**src/rtl/step_scheduler_if.sv**
```systemverilog
// Control/status bundle between a sequencing controller and step_scheduler.
interface step_scheduler_if;
   logic       clr;
   logic       start;
   logic       hold;
   logic       overflow;
   logic       s0;
   logic       s1;
   logic       s2;
   logic       s3;
   logic       s4;
   logic       s5;
   logic       busy;
   logic       done;
   logic       err;
   logic [7:0] run_cnt;

   // Controller side: issues requests, observes step selects and status.
   modport master (
      output clr, start, hold, overflow,
      input  s0, s1, s2, s3, s4, s5, busy, done, err, run_cnt
   );

   // Scheduler side.
   modport slave (
      input  clr, start, hold, overflow,
      output s0, s1, s2, s3, s4, s5, busy, done, err, run_cnt
   );
endinterface

```
**src/rtl/step_scheduler.sv**
```systemverilog
// Six-step one-hot sequencer with per-step dwell, hold, overflow fault and clear.
// Optional completed-run counter enabled by defining STEP_SCHEDULER_RUN_CNT_EN;
// without it run_cnt is tied to zero.
// A step-5 expiry with start high restarts immediately, so done and s0 coincide.
module step_scheduler #(
   parameter int unsigned DWELL = 4
) (
   input  logic           clk,
   input  logic           reset,
   step_scheduler_if.slave bus
);
   localparam int unsigned DWELL_W = 4;
   localparam int unsigned STEP_W  = 3;
   localparam int unsigned NSTEP   = 6;
   localparam int unsigned CNT_W   = 8;

   // A dwell of zero is treated as one cycle.
   localparam logic [DWELL_W-1:0] DWELL_EFF  =
      (DWELL_W'(DWELL) == '0) ? DWELL_W'(1) : DWELL_W'(DWELL);
   localparam logic [DWELL_W-1:0] DWELL_LAST = DWELL_W'(DWELL_EFF - DWELL_W'(1));
   localparam logic [STEP_W-1:0]  STEP_LAST  = STEP_W'(NSTEP - 1);
   localparam logic [NSTEP-1:0]   SEL_ONE    = NSTEP'(1);

   typedef enum logic [1:0] {IDLE, RUN, FAULT} state_t;

   state_t             state_q, state_d;
   logic [STEP_W-1:0]  step_q, step_d;
   logic [DWELL_W-1:0] dwell_q, dwell_d;
   logic [NSTEP-1:0]   sel_q, sel_d;
   logic               busy_q, busy_d;
   logic               done_q, done_d;
   logic               err_q, err_d;

   // State and registered outputs.
   always_ff @(posedge clk) begin
      if (!reset) begin
         state_q <= IDLE;
         step_q  <= '0;
         dwell_q <= '0;
         sel_q   <= '0;
         busy_q  <= 1'b0;
         done_q  <= 1'b0;
         err_q   <= 1'b0;
      end else begin
         state_q <= state_d;
         step_q  <= step_d;
         dwell_q <= dwell_d;
         sel_q   <= sel_d;
         busy_q  <= busy_d;
         done_q  <= done_d;
         err_q   <= err_d;
      end
   end

   // Next state with priority clr > overflow > hold > dwell expiry > start.
   always_comb begin
      state_d = state_q;
      step_d  = step_q;
      dwell_d = dwell_q;
      done_d  = 1'b0;
      if (bus.clr) begin
         state_d = IDLE;
         step_d  = '0;
         dwell_d = '0;
      end else begin
         case (state_q)
            IDLE: begin
               if (bus.start) begin
                  state_d = RUN;
                  step_d  = '0;
                  dwell_d = '0;
               end
            end
            RUN: begin
               if (bus.overflow) begin
                  state_d = FAULT;
                  step_d  = '0;
                  dwell_d = '0;
               end else if (bus.hold) begin
                  state_d = RUN;
               end else if (dwell_q == DWELL_LAST) begin
                  dwell_d = '0;
                  if (step_q == STEP_LAST) begin
                     done_d  = 1'b1;
                     step_d  = '0;
                     state_d = bus.start ? RUN : IDLE;
                  end else begin
                     step_d = STEP_W'(step_q + STEP_W'(1));
                  end
               end else begin
                  dwell_d = DWELL_W'(dwell_q + DWELL_W'(1));
               end
            end
            FAULT: begin
               state_d = FAULT;
            end
            default: begin
               state_d = IDLE;
               step_d  = '0;
               dwell_d = '0;
            end
         endcase
      end
      sel_d  = (state_d == RUN) ? NSTEP'(SEL_ONE << step_d) : '0;
      busy_d = (state_d == RUN);
      err_d  = (state_d == FAULT);
   end

   assign bus.s0   = sel_q[0];
   assign bus.s1   = sel_q[1];
   assign bus.s2   = sel_q[2];
   assign bus.s3   = sel_q[3];
   assign bus.s4   = sel_q[4];
   assign bus.s5   = sel_q[5];
   assign bus.busy = busy_q;
   assign bus.done = done_q;
   assign bus.err  = err_q;

`ifdef STEP_SCHEDULER_RUN_CNT_EN
   logic [CNT_W-1:0] run_cnt_q;

   // Completed-run counter; survives clr, cleared only by reset.
   always_ff @(posedge clk) begin
      if (!reset) begin
         run_cnt_q <= '0;
      end else if (done_d) begin
         run_cnt_q <= CNT_W'(run_cnt_q + CNT_W'(1));
      end
   end

   assign bus.run_cnt = run_cnt_q;
`else
   assign bus.run_cnt = CNT_W'(0);
`endif
endmodule

```
**src/flat_wrapper.sv**
```systemverilog
// flat-port wrapper written by rule: the top's interface ports become plain ports
module step_scheduler_flat 
#(
   parameter int unsigned DWELL = 4
)
  (clk, reset, bus_clr, bus_start, bus_hold, bus_overflow, bus_s0, bus_s1, bus_s2, bus_s3, bus_s4, bus_s5, bus_busy, bus_done, bus_err, bus_run_cnt);
  step_scheduler_if bus_i ();
  input  logic clk;
  input  logic reset;
  input wire logic [$bits(bus_i.clr)-1:0] bus_clr;
  input wire logic [$bits(bus_i.start)-1:0] bus_start;
  input wire logic [$bits(bus_i.hold)-1:0] bus_hold;
  input wire logic [$bits(bus_i.overflow)-1:0] bus_overflow;
  output wire logic [$bits(bus_i.s0)-1:0] bus_s0;
  output wire logic [$bits(bus_i.s1)-1:0] bus_s1;
  output wire logic [$bits(bus_i.s2)-1:0] bus_s2;
  output wire logic [$bits(bus_i.s3)-1:0] bus_s3;
  output wire logic [$bits(bus_i.s4)-1:0] bus_s4;
  output wire logic [$bits(bus_i.s5)-1:0] bus_s5;
  output wire logic [$bits(bus_i.busy)-1:0] bus_busy;
  output wire logic [$bits(bus_i.done)-1:0] bus_done;
  output wire logic [$bits(bus_i.err)-1:0] bus_err;
  output wire logic [$bits(bus_i.run_cnt)-1:0] bus_run_cnt;
  assign bus_i.clr = bus_clr;
  assign bus_i.start = bus_start;
  assign bus_i.hold = bus_hold;
  assign bus_i.overflow = bus_overflow;
  assign bus_s0 = bus_i.s0;
  assign bus_s1 = bus_i.s1;
  assign bus_s2 = bus_i.s2;
  assign bus_s3 = bus_i.s3;
  assign bus_s4 = bus_i.s4;
  assign bus_s5 = bus_i.s5;
  assign bus_busy = bus_i.busy;
  assign bus_done = bus_i.done;
  assign bus_err = bus_i.err;
  assign bus_run_cnt = bus_i.run_cnt;
  step_scheduler #(.DWELL(DWELL)) u_core (.clk(clk), .reset(reset), .bus(bus_i));
endmodule
```
**config.mk**
```make
export PLATFORM = ihp-sg13g2
export DESIGN_NAME = step_scheduler_flat
export DESIGN_NICKNAME = d
export VERILOG_FILES = /design/src/rtl/step_scheduler_if.sv /design/src/rtl/step_scheduler.sv /design/src/flat_wrapper.sv
export SDC_FILE = /design/constraint.sdc
export NUM_CORES = 1
export LEC_CHECK = 0
export ABC_AREA = 1
export BUFFER_PORTS_ARGS = -buffer_cell sg13g2_buf_2
export CORE_AREA = 24 24 87 90
export CTS_CLUSTER_DIAMETER = 200
export DETAILED_ROUTE_END_ITERATION = 10
export DIE_AREA = 0 0 111 114
export GPL_ROUTABILITY_DRIVEN = 0
export PLACE_DENSITY = 0.65
export SLEW_MARGIN = 40
export SYNTH_ARGS = -nofsm -noshare
export SYNTH_HDL_FRONTEND = slang
export SYNTH_SLANG_ARGS = --single-unit
```
**constraint.sdc**
```tcl
create_clock -name clk -period 2.3 [get_ports clk]
set_input_delay 0.115 -clock clk [delete_from_list [all_inputs] [get_ports clk]]
set_output_delay 0.115 -clock clk [all_outputs]
set_load 0.01 [all_outputs]
```
Word level (Yosys, flattened, before mapping). Cells that the tools add are included.

Output and inout bits: 17. Word-level logic and storage cells: 48. Input port bits: 6. Register bits after elaboration: 18.

Shift-type cells: 1. Reduce and logical (&&, ||, !) cells: 5. Bitwise gates (word level): 4. Multiplexer cells: 21. Equality and inequality tests: 8. $add $sub $neg: 2.

Operators by type and width (count): 3-bit 2-to-1 mux (6); 4-bit 2-to-1 mux (4); 2-bit 2-to-1 mux (6); 4-bit case mux with 3 select lines (1); 3-bit case mux with 3 select lines (1); 2-bit case mux with 3 select lines (1); 6-bit OR reduction (1); 1-bit by 3-bit left shift with 6-bit output, first input constant (1); 4-bit by 1-bit adder with 4-bit output, second input constant (1); 2-bit by 1-bit == test with 1-bit output, second input constant (2); 2-bit == test, second input constant (2); 4-bit by 2-bit == test with 1-bit output, second input constant (1); 1-bit NOT (4); 3-bit by 1-bit adder with 3-bit output, second input constant (1); 3-bit == test, second input constant (1); 3-bit != test, second input constant (1); 3-bit AND reduction (1); 2-bit logical NOT (1); 1-bit 2-to-1 mux (2); 2-bit != test, second input constant (1); 2-bit AND reduction (1); 2-bit OR reduction (1).

Logic depth before layout (Yosys ltp).
Word-level depth: 9. Mapped depth: 11. Depth with buffers taken out: 11.

Worst setup path after synthesis. No wires, ideal clock.

Kind: flip-flop to flip-flop. From: register u_core.state_q[0]. To: register u_core.sel_q[3]. Arrival time: 854 ps. Period minus slack after synthesis: 981 ps. Data required time: 2173 ps. Cell stages (with the launch flop): 9. Setup slack: 1319 ps. Library setup time: 127 ps. Buffers on the path: 0. Path through: dfrbpq_1 inv_4 nor3_2 nor2_2 nor2_2 nand2_2 nor2_2 inv_2 nor3_2.

Cells in the longest elaborated chain, start to end: 8. Elaborated cells on any way between the ends: 15. Classes of those cells: eq/ne (3); shift (1); mux (9); reduce/logical (2).

Ends and longest elaborated chain: start: declaration (RTL line step_scheduler.sv:26) `state_t state_q, state_d;`; start signal: assignment (RTL line step_scheduler.sv:45) `state_q <= state_d;`; 2-bit 2-to-1 mux (RTL line step_scheduler.sv:83) `if (step_q == STEP_LAST) begin`; 2-bit 2-to-1 mux (RTL line step_scheduler.sv:81) `end else if (dwell_q == DWELL_LAST) begin`; 2-bit 2-to-1 mux (RTL line step_scheduler.sv:79) `end else if (bus.hold) begin`; 2-bit 2-to-1 mux (RTL line step_scheduler.sv:75) `if (bus.overflow) begin`; 2-bit case mux with 3 select lines (RTL line step_scheduler.sv:66) `case (state_q)`; 2-bit 2-to-1 mux (RTL line step_scheduler.sv:61) `if (bus.clr) begin`; 2-bit by 1-bit == test with 1-bit output (RTL line step_scheduler.sv:104) `sel_d = (state_d == RUN) ? NSTEP'(SEL_ONE << step_d) : '0;`; 2-bit AND reduction (no line); end signal: assignment (RTL line step_scheduler.sv:48) `sel_q <= sel_d;`; end: declaration (RTL line step_scheduler.sv:29) `logic [NSTEP-1:0] sel_q, sel_d;`.

Several ways; a longest one is shown, not always the timed one. A chain may end at the register's enable or synchronous reset.

Final worst setup path. Ends and elaborated chain as after synthesis.

==> flow_summary_export.csv <==
group,metric,value,unit
outcome,outcome,"complete, no violations",
synth,ys_ff_latch,16,
global_route,grt_pass1_wl,4250,microns
floorplan,initial_core_util,42.0,%
place,dp.cells,138,
detailed_routing,wirelength,2600,microns
timing,finalCritPeriodShare,47.5,%
critical_path,crit_buf_inv,2,
floorplan,die_area,12700,sq um
detailed_routing,wl_metal3,1220,microns
global_route,antenna_found_initial,0,
timing,max_slew_margin,90.8,%
cts,cts_made_buffers,5,
synth,avgSynthCellArea,14.5,sq um
synth,syn_inst,110,
cts,cts_sinks,16,
critical_path,worstSetupPathType,"register to register",
power,leakage,125,nW
cts,post-cts-setup-buffers,0,
timing,finClkSkew,0.00343,ns
critical_path,crit_family,"simple AND/OR/NAND/NOR gates",
critical_path,path_common_cell,"nor2_2",
critical_path,cp.arrival,1.15,ns
final_layout,layout-drive-gt1-share,29.4,%
timing,final-setup-viol-count,0,
power,peakVddDrop,3.35,mV
synth,yosysUniqueCellTypes,21,
power,power_density,272,nW/um^2
critical_path,cp-end-kind,"register",
global_route,grt_overflow,0,
detailed_routing,drc,0,
timing,setup_ws,1.21,ns
synth,syn_area,1600,sq um
synth,yosysSeqAreaShare,49.1,%
timing,drv_fanout,0,
job,drv_cap,0,
cts,cts_root_buf,"buf_2",
global_route,grt_pass1_vias,700,
detailed_routing,dr.pass1.iters,4,
timing,period_needed,1.09,ns
floorplan,fp-row-count,16,
cts,ctsHtreeMaxLevel,2,
timing,tns,0,ns
final_layout,syn_to_final_growth,17.2,%
final_layout,final_common_cell,"buf_2",
floorplan,die_h,114,microns
floorplan,core,3800,sq um
final_layout,stdcell_count,143,
place,place_hpwl,2180,microns
final_layout,antenna_cells,0,
timing,slew_viol_final,0,
critical_path,critPathSlowestCell,"dfrbpq_1",
final_layout,nNetsFinal,151,
cts,cts_resized,0,
global_route,grt_usage,3.27,%
place,post-place-ws,1.21,ns
cts,postCtsHoldBufs,0,
detailed_routing,wl_per_cell,18.2,microns
critical_path,start_kind,"register",
detailed_routing,viasPerCell,4.72,
cts,cts_buffer_depth,2,
detailed_routing,ant_nets,0,
place,port_buffers,14,
timing,rsz0062_at_grt,"no",
critical_path,worstPathMaxFanout,6,
final_layout,fillers,240,
timing,worst_slew_pin_slew,0.230,ns
timing,timing.fmax,915,MHz
cts,insertion_delay,0.18,ns
floorplan,fp.dieW,111,microns
cts,clk_pin_slew,0.05,ns
timing,hold_slack,0.0963,ns
timing,hold_violations,0,
power,total_power,508,uW
synth,yosys_warnings,1,
final_layout,layout_common_cells,"19 x buf_2, 17 x nor2_1, 16 x dfrbpq_1, 16 x tiehi, 11 x nand2_1",
critical_path,cp.required,2.35,ns
detailed_routing,drtIter0Drc,32,
global_route,grt_max_degree,8,
floorplan,tap_cells,0,
critical_path,cp_cell_sequence,"inv_4 > nor3_2 > nor2_2 > nor2_2 > nand2_2 > nor2_2 > inv_2 > nor3_2",
detailed_routing,wl_metal4,44,microns
detailed_routing,wl_metal2,1340,microns
hold_path,hp-class,"input pin to register",
cts,cts_tree,"built",
floorplan,ioPinCount,23,
critical_path,max_stage_delay,0.23,ns
detailed_routing,dr_total_vias,675,
cell type report:
class	instances	area, sq um	area share [%]
clock buffer	5	45.4	2.42
tie	24	174	9.31
inverter	14	87.1	4.66
timing repair buffer	14	127	6.79
sequential	16	784	41.9
multi-input combinational	70	653	34.9
power by group:
group          switching, mW  internal [mW]
Clock                 0.0567         0.0429
Sequential           0.00142          0.378
Combinational         0.0202        0.00860
routing by layer:
layer / up-vias / part of all wire (%) / track usage [%]
Metal5: - / 0 / 0
Metal4: 0 / 1.7 / 0
Metal3: 8 / 47 / 5.51
Metal2: 276 / 52 / 7.87
Metal1: 391 / - / -
synth_stat cells (all sizes together):
library cell / instances / area [sq um]
a21oi: 8 / 72.6
and3: 1 / 12.7
buf: 8 / 58.1
dfrbpq: 16 / 784
inv: 14 / 87.1
nand2: 19 / 167
nand2b: 1 / 9.07
nand3: 7 / 63.5
nand4: 1 / 10.9
nor2: 24 / 200
nor2b: 2 / 18.1
nor3: 5 / 74.4
nor4: 1 / 10.9
tiehi: 1 / 7.26
tielo: 1 / 7.26
xnor2: 1 / 14.5
cell families after synthesis:
logic type | Yosys count | share of synthesized area [%]
other cells | 2 | 0.909
flops | 16 | 49.1
compound gates | 8 | 4.55
buf+inv | 22 | 9.09
xor+xnor | 1 | 0.909
simple gates | 61 | 35.5
final timing paths:
path / start / endpoint / slack, ns / depth (start not counted)
min reg2reg: u_core.step_q[2]$_SDFF_PN0_ / u_core.bus.done$_SDFF_PP0_ / 0.31 / 2
max: u_core.state_q[0]$_SDFF_PN0_ / u_core.sel_q[3]$_SDFF_PP0_ / 1.21 / 8
min: reset / u_core.step_q[0]$_SDFF_PN0_ / 0.1 / 3
max reg2reg: u_core.state_q[0]$_SDFF_PN0_ / u_core.sel_q[3]$_SDFF_PP0_ / 1.21 / 8
sequential cells by signal, summed over array words and instances, names as in the netlist:
register,count
u_core.bus.done,1
u_core.dwell_q,4
u_core.sel_q,6
u_core.step_q,3
u_core.state_q,2
tightest hold or removal path, delay by kind of cell:
family,cells,cell delay [ns]
buf+inv,2,0.10
simple gates,1,0.04
through the flow:
step                utilization [%]  instance area (sq um)
detailed placement             48.0                   1830
finish                         49.2                   1870
floorplan                         -                   1760
global placement               48.0                   1830
global route                   49.2                   1870
CTS                            49.2                   1870
No activity file was read; power rests on OpenSTA's default activity.
